[src/rtl/educell_syndromeacc_pkg.sv]
// Shared encodings for the EDU cell syndrome accumulator: Pauli values,
// cell state codes and accumulator FSM codes.
package educell_syndromeacc_pkg;

  localparam logic [1:0] PP_I = 2'b00;
  localparam logic [1:0] PP_X = 2'b01;
  localparam logic [1:0] PP_Z = 2'b10;
  localparam logic [1:0] PP_Y = 2'b11;

  localparam logic [2:0] EDUCELL_IDLE     = 3'd0;
  localparam logic [2:0] EDUCELL_ACTIVE   = 3'd1;
  localparam logic [2:0] EDUCELL_BOUNDARY = 3'd2;
  localparam logic [2:0] EDUCELL_FAULT    = 3'd3;

  typedef enum logic [1:0] {
    SYNACC_IDLE  = 2'd0,
    SYNACC_ACCUM = 2'd1,
    SYNACC_DONE  = 2'd2
  } synacc_state_e;

endpackage

[src/rtl/educell_syndrome_merge.sv]
// Folds the six neighbour Pauli syndromes into one value plus an activity flag.
// Latency: combinational. Backpressure: none; boundary cells absorb everything.
module educell_syndrome_merge
  import educell_syndromeacc_pkg::*;
(
  input  logic [1:0] syn_nw,
  input  logic [1:0] syn_ne,
  input  logic [1:0] syn_sw,
  input  logic [1:0] syn_se,
  input  logic [1:0] syn_n,
  input  logic [1:0] syn_s,
  input  logic       boundary,
  output logic [1:0] merged,
  output logic       hit
);

  logic [1:0] xor_all;
  logic       any_active;

  // Phase is ignored, so Pauli composition reduces to XOR of the encodings.
  assign xor_all    = syn_nw ^ syn_ne ^ syn_sw ^ syn_se ^ syn_n ^ syn_s;
  assign any_active = (syn_nw != PP_I) || (syn_ne != PP_I) || (syn_sw != PP_I) ||
                      (syn_se != PP_I) || (syn_n  != PP_I) || (syn_s  != PP_I);

  assign merged = boundary ? PP_I : xor_all;
  assign hit    = boundary ? 1'b0 : any_active;

endmodule

[src/rtl/educell_syndromeacc.sv]
// Per-cell syndrome accumulator; result offered via valid/ack once the mesh is quiet.
// Latency: inputs reach acc next cycle; valid after QUIET_CYCLES quiet cycles. Holds result until ack.
// Optional hit counter: EDUCELL_SYNACC_HITCNT_EN (undefined -> hit_cnt tied to 0).
module educell_syndromeacc
  import educell_syndromeacc_pkg::*;
#(
  parameter int QUIET_CYCLES = 4,
  parameter int CNT_WIDTH    = 4
) (
  input  logic                 clk,
  input  logic                 rst_n,
  input  logic [2:0]           state,
  input  logic                 round_start,
  input  logic [1:0]           syndrome_in_nw,
  input  logic [1:0]           syndrome_in_ne,
  input  logic [1:0]           syndrome_in_sw,
  input  logic [1:0]           syndrome_in_se,
  input  logic [1:0]           syndrome_in_n,
  input  logic [1:0]           syndrome_in_s,
  input  logic                 correction_ack,
  output logic [1:0]           correction_out,
  output logic                 correction_valid,
  output logic                 syndrome_pending,
  output logic                 busy,
  output logic [CNT_WIDTH-1:0] hit_cnt
);

  localparam int QW = $clog2(QUIET_CYCLES + 1);

  synacc_state_e fsm_q, fsm_d;
  logic [1:0]    acc_q;
  logic [QW-1:0] quiet_q;
  logic [1:0]    merged;
  logic          hit;
  logic          quiet_done;

  educell_syndrome_merge u_merge (
    .syn_nw   (syndrome_in_nw),
    .syn_ne   (syndrome_in_ne),
    .syn_sw   (syndrome_in_sw),
    .syn_se   (syndrome_in_se),
    .syn_n    (syndrome_in_n),
    .syn_s    (syndrome_in_s),
    .boundary (state == EDUCELL_BOUNDARY),
    .merged   (merged),
    .hit      (hit)
  );

  assign quiet_done = !hit && (quiet_q == QW'(QUIET_CYCLES - 1));

  always_ff @(posedge clk or negedge rst_n) begin
    if (!rst_n) fsm_q <= SYNACC_IDLE;
    else        fsm_q <= fsm_d;
  end

  // round_start outranks both quiet completion and ack.
  always_comb begin
    fsm_d = fsm_q;
    if (round_start) begin
      fsm_d = SYNACC_ACCUM;
    end else begin
      case (fsm_q)
        SYNACC_IDLE:  fsm_d = SYNACC_IDLE;
        SYNACC_ACCUM: if (quiet_done) fsm_d = SYNACC_DONE;
        SYNACC_DONE:  if (correction_ack) fsm_d = SYNACC_IDLE;
        default:      fsm_d = SYNACC_IDLE;
      endcase
    end
  end

  always_comb begin
    busy             = (fsm_q == SYNACC_ACCUM);
    correction_valid = (fsm_q == SYNACC_DONE);
    correction_out   = acc_q;
    syndrome_pending = (acc_q != PP_I);
  end

  always_ff @(posedge clk or negedge rst_n) begin
    if (!rst_n) begin
      acc_q   <= PP_I;
      quiet_q <= '0;
    end else if (round_start) begin
      acc_q   <= PP_I;
      quiet_q <= '0;
    end else if (fsm_q == SYNACC_ACCUM) begin
      acc_q   <= acc_q ^ merged;
      quiet_q <= hit ? '0 : quiet_q + QW'(1);
    end
  end

`ifdef EDUCELL_SYNACC_HITCNT_EN
  logic [CNT_WIDTH-1:0] hit_cnt_q;

  always_ff @(posedge clk or negedge rst_n) begin
    if (!rst_n) begin
      hit_cnt_q <= '0;
    end else if (round_start) begin
      hit_cnt_q <= '0;
    end else if ((fsm_q == SYNACC_ACCUM) && hit && (hit_cnt_q != '1)) begin
      hit_cnt_q <= hit_cnt_q + CNT_WIDTH'(1);
    end
  end

  assign hit_cnt = hit_cnt_q;
`else
  assign hit_cnt = '0;
`endif

endmodule

[config.mk]
export PLATFORM = asap7
export DESIGN_NAME = educell_syndromeacc
export DESIGN_NICKNAME = d
export VERILOG_FILES = /design/src/rtl/educell_syndromeacc_pkg.sv /design/src/rtl/educell_syndrome_merge.sv /design/src/rtl/educell_syndromeacc.sv
export SDC_FILE = /design/constraint.sdc
export NUM_CORES = 1
export LEC_CHECK = 0
export ABC_AREA = 1
export CAP_MARGIN = 25
export CORE_UTILIZATION = 30
export CORNER = WC
export DETAILED_ROUTE_END_ITERATION = 8
export DONT_BUFFER_PORTS = 1
export PLACE_DENSITY_LB_ADDON = 0.15
export SLEW_MARGIN = 0
export SYNTH_ARGS = -nofsm -noshare
export SYNTH_HDL_FRONTEND = slang
export SYNTH_SLANG_ARGS = --single-unit
export TNS_END_PERCENT = 100
[constraint.sdc]
# times in ps, capacitances in fF
create_clock -name clk -period 380 [get_ports clk]
set_clock_uncertainty 20 [all_clocks]
set_input_delay 114 -clock clk [delete_from_list [all_inputs] [get_ports clk]]
set_output_delay 114 -clock clk [all_outputs]
set_load 3 [all_outputs]
[Word-level counts from Yosys, hierarchy flattened]
Index checks and enable logic that the tools add are counted.
Cells by class
  add/sub/neg operators: 1
  equality and inequality tests: 6
  mux-type cells: 11
  bitwise operators: 6
  reductions and logical operators: 16
Operators by type and width (number)
  $reduce_bool A2 Y1: 8
  $mux W2: 6
  $xor A2 B2 Y2: 6
  $mux W3: 3
  $eq A3 B2 Y1 const B: 2
  $logic_or A1 B1 Y1: 5
  $pmux W2 S2: 1
  $add A3 B1 Y3 const B: 1
  $ne A3 B2 Y1 const B: 1
  $ne A3 B3 Y1 const B: 1
  $eq A2 B1 Y1 const B: 1
  $eq A2 B2 Y1 const B: 1
  $reduce_and A2 Y1: 1
  $logic_and A1 B1 Y1: 1
  $logic_not A1 Y1: 1
  $mux W1: 1
Word-level totals
  register bits after elaboration: 7
  word-level logic and storage cells: 43

[Depth between registers and ports, before layout]
Gate-level depths: netlist (run 1).
  word-level depth: 12
  gate-level depth with buffers: 8
  depth with buffers taken out: 8

[By module]
Synthesis (run 1) repeated with hierarchy kept, for this count alone.
Second synthesis, totals
  cell total of the unflattened synthesis: 91
  area, all modules: 10.906 um^2
By module, submodules not included
  educell_syndromeacc: times used 1, cells an instance 55, area an instance 6.853 um^2
  educell_syndrome_merge: times used 1, cells an instance 36, area an instance 4.053 um^2

[Worst setup path after synthesis (run 1)]
OpenSTA, ideal clock, no wires.
  path type: input to register
  from: in syndrome_in_sw[0]
  to: reg acc_q[0], in the netlist correction_out[0]
  setup time: 35.7 ps
  arrival time: 298.1 ps
  data required time: 324.3 ps
  setup slack: 26.2 ps
  stages: 7
  path buffers: 0
  cell sequence: XOR2x2 XOR2x1 INVx2 NAND2x1 NAND2x1 AND2x4 NOR2x2
Between the ends
  cells in the longest elaborated chain, start to end: 8
Ends and longest elaborated chain
  start, declared: line educell_syndromeacc.sv:16  | input logic [1:0] syndrome_in_sw,
  $xor A2 B2 Y2 (4 in series): line educell_syndrome_merge.sv:21  | assign xor_all = syn_nw ^ syn_ne ^ syn_sw ^ syn_se ^ syn_n ^ syn_s;
  $mux W2: line educell_syndrome_merge.sv:25  | assign merged = boundary ? PP_I : xor_all;
  $xor A2 B2 Y2: line educell_syndromeacc.sv:86  | acc_q <= acc_q ^ merged;
  $mux W2: line educell_syndromeacc.sv:85  | end else if (fsm_q == SYNACC_ACCUM) begin
  $mux W2: line educell_syndromeacc.sv:82  | end else if (round_start) begin
  end signal, assigned: line educell_syndromeacc.sv:86
  end, declared: line educell_syndromeacc.sv:31  | logic [1:0] acc_q;
Every way passes these cells. The select of a mux whose other input is x is not followed.
A chain may end at the register's enable or synchronous reset.

[Worst setup path in the final report (run 1)]
  from: reg fsm_q[1]
  to: out busy
Between the ends
  cells in the longest elaborated chain, start to end: 1
Ends and longest elaborated chain
  start, declared: line educell_syndromeacc.sv:30  | synacc_state_e fsm_q, fsm_d;
  start signal, assigned: line educell_syndromeacc.sv:53  | else fsm_q <= fsm_d;
  $eq A2 B1 Y1: line educell_syndromeacc.sv:72  | busy = (fsm_q == SYNACC_ACCUM);
  end, declared: line educell_syndromeacc.sv:24  | output logic busy,
Every way passes these cells.

==> results.md, run 1 <==
- CP required: approximately 250 ps
- Signal arrival time at the worst endpoint: around 240 ps
- Largest incremental delay on the critical path: ~110 ps
- Root cell of the clock tree: BUFx2_ASAP7_75t_R
- DRT antenna net count: 0
- CTS tree: done
- Number of standard-cell rows in the floorplan: 20
- Synthesized area: between 9 and 10 um^2
- Number of pins with negative max-slew slack in the final report: 0
- Total negative setup slack: 0 ps
- Placeable core area: roughly 30 um^2
- Count of buffer and inverter cells on the critical path: 1
- LEAKAGE: 0.09844 uW
- Routed wire length: roughly 140 um
- Pwr/cell area: ~5000 nW/um^2
- CTS Buf Count: 3
- Final antenna diode count: 0
- First-pass DRT Iterations: 2
- Chip Height: ~7.6 um
- Starting DRC count in detailed routing: 19
- Share of synthesized registers carrying an async set or reset: between 90% and 100%
- Final-report hold violation count: 0
- Maximum resistive drop on vdd: ~2.0 mV
- Vias in the first global route: ~630
- Number of fill cells in the layout: 162
- Number of H-tree levels: 1
- Total chip power: between 50 and 60 uW
- Die Width: ~7.6 um
- Clock latency on the worst-skew pair: around 54 ps
- Mapped Avg Cell Area: about 0.12 um^2
- Via-per-instance ratio: about 4.6
- Hpwl dp: around 130 um
- Unrepaired setup endpoints after global routing: no
- Outcome: finished, final reports clean
- Worst-path maximum fanout: 3
- DRC errors left: 0
- Number of max-capacitance violations reported: 0
- Fmax: 2.709 GHz
- Nature of the critical path endpoint: output port
- Cells traversed along the worst timing path: NAND2x2, INVx2
- Synth area leaders: DFFASRHQNx1_ASAP7_75t_R (28%), XOR2x2_ASAP7_75t_R (10%), NOR2x1_ASAP7_75t_R (9.3%), NAND2x1_ASAP7_75t_R (7.4%), AND2x2_ASAP7_75t_R (5.6%)
- Full die area: approximately 58 um^2
- Clock Path Buffers: 2
- Area growth, synth to finish: 17.37%
- Kind of path behind the tightest hold check: in -> async
- WL per Instance: 1.110 um
- Number of gates resized after CTS: 0
- Final Wtd Congestion: 0.4826
- Sequential area share after synthesis: 28.22%
- Number of port buffers: 0
- Commonest cells in the synthesized netlist: NOR2x1_ASAP7_75t_R (10), INVx1_ASAP7_75t_R (8), NAND2x1_ASAP7_75t_R (8)
- Number of unique standard cell types used by synthesis: 21
- Share of the cycle needed by the critical path after routing: ~97%
- Initial cell density of the core: 31.31%
- Normalized max-slew margin: 74.89%
- Cell family with most CP delay: flip-flops
- Count of state elements after synthesis: 7
- Register area: around 2.7 um^2
- Slowest stage cell, crit path: DFFASRHQNx1_ASAP7_75t_R
- Total grt overflow: 0
- Total global-route track usage: 3.277%
- Most frequently used flop master after synthesis: DFFASRHQNx1_ASAP7_75t_R
- Pin count of the biggest net entering global routing: 8
- Final Net Count: 107
- Global-route wire length before repair: 234 um
- Class of the most critical setup path: reg -> out
- Count of vias placed by the detailed router: around 590
- Cell accounting for the most synthesized area: DFFASRHQNx1_ASAP7_75t_R
- Count of endpoints failing setup in the final report: 0
- Most frequent cell after synthesis: NOR2x1_ASAP7_75t_R
- Portion of synthesized cell area occupied by the leading cell type: 28.22%
- Fraction of final layout cells with drive strength greater than 1: approximately 32%
- Total area of multi-input combinational cells: about 5.8 um^2
- I/O pin count: 28
- Transition time of the tightest slew-check pin: between 80 and 90 ps
- Worst setup SP type: flop
- Clock transition at the registers of the reported paths: between 20 and 25 ps
- Clk sink count: 7
- Instance count of the mapped netlist: 77
- Yosys warning count: 1
- Clock period minus worst slack: 369.2 ps
state kept, by name (all words and copies together), names as in the netlist:
register	cells
correction_out	2
fsm_q	2
quiet_q	3
through the flow:
stage          std cells  util, %  setup slack (ps)  hold WS [ps]  area (um^2)
5_1_grt              127    36.75             2.999         1.063        11.04
4_1_cts              126    36.50             7.040         2.181        10.96
3_3_place_gp         122    35.53             22.72         63.25        10.67
2_1_floorplan         86        -             26.21         59.94        9.798
3_5_place_dp         122    35.53             20.01         63.39        10.67
6_report             127    36.75             10.84         4.473        11.04
worst paths after layout:
path | startpoint | to | slack (ps) | cells after the start
setup reg to reg | fsm_q[1] | correction_out[0] | 36 | 7
hold reg to reg | quiet_q[2] | quiet_q[2] | 63 | 1
setup / recovery | fsm_q[1] | busy | 11 | 2
hold / removal | rst_n | fsm_q[1] | 4 | 0
min in group clk | round_start | fsm_q[0] | 40 | 1
max in group asynchronous | rst_n | quiet_q[1] | 296 | 1
layer usage:
metal	global-route usage [%]	up-vias	wire length [um]	share of wire [%]
M7	0	-	0	0
M6	0	0	0	0
M5	1.965	0	18	13
M4	2.851	19	18	13
M3	5.809	40	58	41
M2	5.792	292	46	33
M1	-	235	-	-
what timing repair did:
action	CTS	global route
setup buffers	0	0
hold buffers	0	1
endpoints found under the hold margin	0	4
placed cells by master (no fill, tap or decap), types with 2 or more instances in the layout:
cell type,count
XOR2x1_ASAP7_75t_R,2
AO21x1_ASAP7_75t_R,2
TIEHIx1_ASAP7_75t_R,7
TIELOx1_ASAP7_75t_R,4
NAND2x1_ASAP7_75t_R,8
NOR2x2_ASAP7_75t_R,2
BUFx2_ASAP7_75t_R,5
OAI21x1_ASAP7_75t_R,4
NAND2x2_ASAP7_75t_R,2
DFFASRHQNx1_ASAP7_75t_R,7
AND2x2_ASAP7_75t_R,6
INVx2_ASAP7_75t_R,4
OA21x2_ASAP7_75t_R,2
XOR2x2_ASAP7_75t_R,6
NOR2x1_ASAP7_75t_R,10
INVx1_ASAP7_75t_R,8
AOI21x1_ASAP7_75t_R,4
cells by family after synthesis:
kind of cell | synth area share [%]
xor+xnor | 13.95
compound gates | 15.50
flops | 28.22
buf+inv | 9.302
simple gates | 32.09
other cells | 0.9302
cell type report:
type / count / share of cell area (%)
Multi-Input combinational cell: 52 / 52.44
Clock buffer: 4 / 2.642
Sequential cell: 7 / 24.04
Tie cell: 11 / 4.359
Inverter: 12 / 5.284
Tap cell: 40 / 10.57
Timing Repair Buffer: 1 / 0.6605
power by group:
group          internal, uW  leakage (uW)  switching (uW)
logic                  9.63        0.0798            12.2
registers              15.1        0.0149            2.11
clock network          8.23       0.00377            6.33
total                  32.9        0.0984            20.6
Power figures use the tool's default switching activity.
==> run 2: changes to the inputs <==
==> constraint.sdc (replaced) <==
# times in ps, capacitances in fF
create_clock -name clk -period 470 [get_ports clk]
set_clock_uncertainty 20 [all_clocks]
set_input_delay 141 -clock clk [delete_from_list [all_inputs] [get_ports clk]]
set_output_delay 141 -clock clk [all_outputs]
set_load 3 [all_outputs]
==> run 2 against run 1 <==
Via count down 0.85%; sequential share of layout area is 0.16 points higher; die area did not move; worst setup slack gained 63 ps; power decreased by 20%; sequential cell count did not move; critical path type unchanged; largest cell class unchanged; largest power group unchanged.
==> results.md, run 2 (synthesis results as in run 1) <==
- Signal arrival time at the worst endpoint: 235 ps (about the same)
- Final-report hold violation count: 0 (unchanged)
- Final Worst Setup Slack: 73.98 ps (+63.14 ps)
- Kind of path behind the tightest hold check: in -> async
- Number of cells after detailed placement: 122 (unchanged)
- CTS tree: done
- Start of the worst register-to-register path: fsm_q[1]
- Post-layout utilization of the core: 36.50% (-0.24 points)
- Number of max-capacitance violations reported: 0 (unchanged)
- Starting DRC count in detailed routing: 19 (unchanged)
- Clock period minus worst slack: approximately 400 ps
- Reg-to-reg endpoint: correction_out[0]
- Number of buffers added for setup after CTS: 0 (unchanged)
- Total grt overflow: 0 (unchanged)
- Root cell of the clock tree: BUFx2_ASAP7_75t_R
- Full die area: 57.73 um^2 (unchanged)
- Initial cell density of the core: 31.31% (unchanged)
- Outcome: finished, final reports clean
- Largest reg by FF count: quiet_q
- First-pass DRT Iterations: 2 (unchanged)
- Peak-usage layer in the global routing report: M3
- Chip Height: 7.598 um (unchanged)
- Number of flip-flops in the largest register: 3 (unchanged)
- Final antenna diode count: 0 (unchanged)
- Unrepaired setup endpoints after global routing: no
- Number of H-tree levels: 1 (unchanged)
- Transition time of the tightest slew-check pin: 80.35 ps (unchanged)
- Pin count of the biggest net entering global routing: 8 (unchanged)
- Number of standard-cell rows in the floorplan: 20 (unchanged)
- CP required: 309 ps (+63 ps)
- Clock transition at the registers of the reported paths: 24 ps (about the same)
- Count of vias placed by the detailed router: 581 (-0.85%)
- Leading cell type in the layout, fill and taps excluded: NOR2x1_ASAP7_75t_R
- Total global-route track usage: 3.277% (unchanged)
- Vias in the first global route: 628 (unchanged)
- Pwr/cell area: 3934 nW/um^2 (-19%)
- GR Layer Usage M4: 2.851% (unchanged)
- Final Net Count: 106 (-0.93%)
- Fraction of final layout cells with drive strength greater than 1: 31.40% (-0.79 points)
- Number of port buffers: 0 (unchanged)
- I/O pin count: 28 (unchanged)
- Class of the most critical setup path: reg -> out
- Fmax: ~2.5 GHz
- LEAKAGE: 0.09749 uW (-0.96%)
- DRT antenna net count: 0 (unchanged)
- Clock latency on the worst-skew pair: 54 ps (about the same)
- Depth of the worst register-to-register path: 7 (unchanged)
- Nature of the critical path endpoint: output port
- Normalized max-slew margin: 74.89% (unchanged)
- Placeable core area: 30.03 um^2 (unchanged)
- Die Width: 7.598 um (unchanged)
- Share of the cycle needed by the critical path after routing: a little over four fifths
- Maximum resistive drop on vdd: 1.635 mV (-19%)
- Count of endpoints failing setup in the final report: 0 (unchanged)
- Number of pins with negative max-slew slack in the final report: 0 (unchanged)
- Leading cell types in the layout, fill and taps excluded: NOR2x1_ASAP7_75t_R (10), INVx1_ASAP7_75t_R (8), NAND2x1_ASAP7_75t_R (8)
- Routed wire length: 140 um (-0.71%)
- Clk sink count: 7 (unchanged)
- WL per Instance: 1.111 um (about the same)
- Global routing usage on M2: 5.792% (unchanged)
- Total negative setup slack: 0 ps (unchanged)
- CP startpoint: fsm_q[1]
- Number of hold-repair buffers added at the cts stage: 0 (unchanged)
- Area growth, synth to finish: 16.59%
- Global-route wire length before repair: 234 um (unchanged)
- Final Wtd Congestion: 0.4826 (unchanged)
- Via-per-instance ratio: 4.611 (about the same)
- R2R Setup Slk: 126 ps (+90 ps)
- CTS Buf Count: 3 (unchanged)
- Pre-CTS setup slack: 83.01 ps (+63.00 ps)
- M3 track demand over resource in global routing: 5.809% (unchanged)
- Worst-path maximum fanout: 3 (unchanged)
- Hpwl dp: 133.4 um (unchanged)
- Worst setup SP type: flop
- Clock Path Buffers: 2 (unchanged)
- Number of gates resized after CTS: 0 (unchanged)
- DRC errors left: 0 (unchanged)
- Number of non-filler instances in the completed layout: 126 (-0.79%)
run 2: layout make-up:
cell class	instances	area, um^2
Inverter	12	0.5832
Clock buffer	4	0.2916
Fill cell	163	19.07
Multi-Input combinational cell	52	5.788
Tap cell	40	1.166
Tie cell	11	0.4811
Sequential cell	7	2.654
run 2: where the power goes:
group	switching (uW)	internal [uW]	leakage, uW	total [uW]
clock	5.13	6.66	0.00377	11.8
sequential	1.70	12.2	0.0149	13.9
combinational	9.68	7.70	0.0788	17.5
total	16.5	26.5	0.0975	43.1
run 2: per-stage QoR:
| stage | hold WS (ps) | area, um^2 | power (uW) |
|---|---|---|---|
| final | 30.73 | 10.96 | 43.14 |
| after global routing | 25.04 | 10.96 | 45.29 |
| after CTS | 29.18 | 10.96 | 43.76 |
| after detailed placement | 63.39 | 10.67 | 31.82 |
| after global placement | 63.25 | 10.67 | 31.58 |
| after floorplan | 59.94 | 9.798 | 31.08 |
run 2: how the worst max path moves through the flow:
stage,endpoint,slack [ps],cells after the start
6_report,busy,74,2
5_1_grt,busy,66,2
4_1_cts,busy,70,2
3_5_place_dp,correction_out[0],83,7
3_3_place_gp,correction_out[0],86,7
2_1_floorplan,correction_out[0],89,7
run 2: layer usage:
layer  vias to the layer above  wire length [um]
M1                         233                 -
M2                         290                44
M3                          39                58
M4                          19                20
M5                           0                18
M6                           0                 0
M7                           -                 0
run 2: worst max-delay path: stages (launching register included):
cell	delay, ps
DFFASRHQNx1_ASAP7_75t_R	109
NAND2x2_ASAP7_75t_R	38
INVx2_ASAP7_75t_R	32
==> run 3: changes to the inputs <==
==> constraint.sdc (replaced) <==
# times in ps, capacitances in fF
create_clock -name clk -period 340 [get_ports clk]
set_clock_uncertainty 20 [all_clocks]
set_input_delay 102 -clock clk [delete_from_list [all_inputs] [get_ports clk]]
set_output_delay 102 -clock clk [all_outputs]
set_load 3 [all_outputs]
==> run 3 against run 2 <==
The flow now finishes with violations (setup timing); via count up 5.5%; clock power up 36%; die area unchanged; utilization up 2.1 points; sequential cell count unchanged; wire length up 4.3%; hold slack worse by 7.8 ps; critical path depth up 1; first-iteration DRC count down 84%; clock-buffer cell count unchanged; sequential share of layout area down 1.3 points; sequential power up 35%; critical endpoint unchanged; largest power group unchanged; highest routed layer unchanged.
==> results.md, run 3 (synthesis results as in run 1) <==
- Worst setup SP type: flop
- Outcome: complete, but fails checks
- DRC errors left: 0 (unchanged)
- Total negative setup slack: -35.26 ps (-35.26 ps)
- Clk sink count: 7 (unchanged)
- Final-report hold violation count: 0 (unchanged)
- Share of the cycle needed by the critical path after routing: 105.4%
- Register area: 2.654 um^2 (unchanged)
- CP required: 218 ps (-91 ps)
- Wire length on M4: 19 um (-5.0%)
- CTS Buf Count: 3 (unchanged)
- Area growth, synth to finish: 23.41%
- Final Worst Setup Slack: -18.42 ps (-92.40 ps)
- DRT antenna net count: 0 (unchanged)
- Largest reg by FF count: quiet_q
- Hpwl dp: 132.6 um (-0.60%)
- CTS tree: done
- Global-route wire length before repair: 249 um (+6.4%)
- Routed wire length: 146 um (+4.3%)
- Worst-path maximum fanout: 2 (-1)
- Clock latency on the worst-skew pair: 55 ps (about the same)
- Worst hold slack after final layout: 22.88 ps (-7.846 ps)
- Total grt overflow: 0 (unchanged)
- Violated checks: setup timing
- Clock transition at the registers of the reported paths: 23 ps (about the same)
- Fmax: 2.790 GHz
- R2R Setup Slk: -0.3 ps (-127 ps)
- Unrepaired setup endpoints after global routing: yes
- Clock period minus worst slack: 358.4 ps
- Slowest stage cell, crit path: DFFASRHQNx1_ASAP7_75t_R
- Number of pins with negative max-slew slack in the final report: 0 (unchanged)
- Final antenna diode count: 0 (unchanged)
- Cells traversed along the worst timing path: NAND2x2, INVx2, BUFx6f
- Clock Path Buffers: 2 (unchanged)
- Class of the most critical setup path: reg -> out
- Starting DRC count in detailed routing: 3 (-16)
- Number of fill cells in the layout: 191 (+17%)
- M3 wire length: 61 um (+5.2%)
- Pre-CTS setup slack: -5.640 ps (-88.65 ps)
- WL M2: 47 um (+6.8%)
- Transition time of the tightest slew-check pin: 80.49 ps (+0.1420 ps)
- Kind of path behind the tightest hold check: in -> async
- Pin count of the biggest net entering global routing: 8 (unchanged)
- Vias in the first global route: 652 (+3.8%)
- Via-per-instance ratio: 4.609 (about the same)
- Nature of the critical path endpoint: output port
- Full die area: 57.73 um^2 (unchanged)
- Fraction of final layout cells with drive strength greater than 1: 37.63% (+6.2 points)
- Leading cell types in the layout, fill and taps excluded: BUFx2_ASAP7_75t_R (10), NOR2x1_ASAP7_75t_R (9), INVx1_ASAP7_75t_R (8), NAND2x1_ASAP7_75t_R (8)
- Count of endpoints failing setup in the final report: 3 (+3)
- Leading cell type in the layout, fill and taps excluded: BUFx2_ASAP7_75t_R
- Count of vias placed by the detailed router: 613 (+5.5%)
- Initial cell density of the core: 31.31% (unchanged)
- Total area of multi-input combinational cells: 5.847 um^2 (+1.0%)
- Normalized max-slew margin: 74.85% (about the same)
- I/O pin count: 28 (unchanged)
- First-pass DRT Iterations: 2 (unchanged)
- Chip Height: 7.598 um (unchanged)
- Signal arrival time at the worst endpoint: 236 ps (about the same)
- Maximum resistive drop on vdd: 2.057 mV (+26%)
- Pwr/cell area: 5222 nW/um^2 (+33%)
- Total chip power: 60.61 uW (+41%)
- Total global-route track usage: 3.465% (+0.19 points)
- Final Net Count: 113 (+6.6%)
- WL per Instance: 1.098 um (-1.2%)
- Start of the worst register-to-register path: fsm_q[1]
- Reg-to-reg endpoint: correction_out[0]
- Largest incremental delay on the critical path: 107 ps (-3 ps)
- Number of standard-cell rows in the floorplan: 20 (unchanged)
- Number of max-capacitance violations reported: 0 (unchanged)
- Placeable core area: 30.03 um^2 (unchanged)
- LEAKAGE: 0.1116 uW (+15%)
- Root cell of the clock tree: BUFx2_ASAP7_75t_R
- Number of flip-flops in the largest register: 3 (unchanged)
- Number of H-tree levels: 1 (unchanged)
- Final Wtd Congestion: 0.4723 (-2.1%)
- Die Width: 7.598 um (unchanged)
- Depth of the worst register-to-register path: 8 (+1)
- Number of port buffers: 0 (unchanged)
-- run 3: changes by cell type in the layout (fill, tap and decap cells not counted) --
cell | previous run | this run
BUFx2_ASAP7_75t_R | 4 | 10
BUFx6f_ASAP7_75t_R | 0 | 1
NOR2x1_ASAP7_75t_R | 10 | 9
NOR2x2_ASAP7_75t_R | 2 | 3
-- run 3: timing repair --
item | in CTS | in global routing
hold endpoints to repair | 7 | 0
gates resized for setup | 3 | 0
setup endpoints to repair | 3 | 5
setup buffers | 5 | 0
pin swaps | 2 | 1
hold buffers | 1 | 0
-- run 3: critical path: cells and delay by family (launching register included) --
| kind | cells | cell delay [ps] |
|---|---|---|
| flip-flops | 1 | 107 |
| buffers and inverters | 2 | 46 |
| AND/OR/NAND/NOR | 1 | 29 |
-- run 3: stage by stage --
| stage | cell area (um^2) | utilization (%) | cells |
|---|---|---|---|
| after floorplan | 9.798 | - | 86 |
| after global placement | 10.75 | 35.78 | 123 |
| after detailed placement | 10.75 | 35.78 | 123 |
| after CTS | 11.61 | 38.64 | 133 |
| after global routing | 11.61 | 38.64 | 133 |
| final | 11.61 | 38.64 | 133 |
-- run 3: metal layers --
metal / global-route usage [%] / share of wire (%)
M3: 6.080 / 42
M5: 2.475 / 12
M4: 2.708 / 13
M6: 0 / 0
M2: 6.129 / 32
M7: 0 / 0
-- run 3: worst max path at each step --
stage / start / to / slack [ps] / cells past startpoint
after global routing: fsm_q[0] / busy / -31 / 4
after CTS: fsm_q[1] / busy / -20 / 3
final: fsm_q[1] / busy / -18 / 3
after detailed placement: syndrome_in_se[0] / correction_out[0] / -6 / 7
after global placement: syndrome_in_se[0] / correction_out[0] / -5 / 7
after floorplan: syndrome_in_se[0] / correction_out[0] / -1 / 7
-- run 3: final cells by class --
class | instances | share of cell area (%)
repair buffers | 7 | 5.025
tie cells | 11 | 4.146
clock buffers | 4 | 2.513
well taps | 40 | 10.05
inverters | 12 | 5.025
flip-flops and latches | 7 | 22.86
multi-input cells | 52 | 50.38
-- run 3: power by group --
group          internal [uW]  switching [uW]
clock                   9.19            6.86
combinational           11.2            14.4
sequential              16.8            2.00
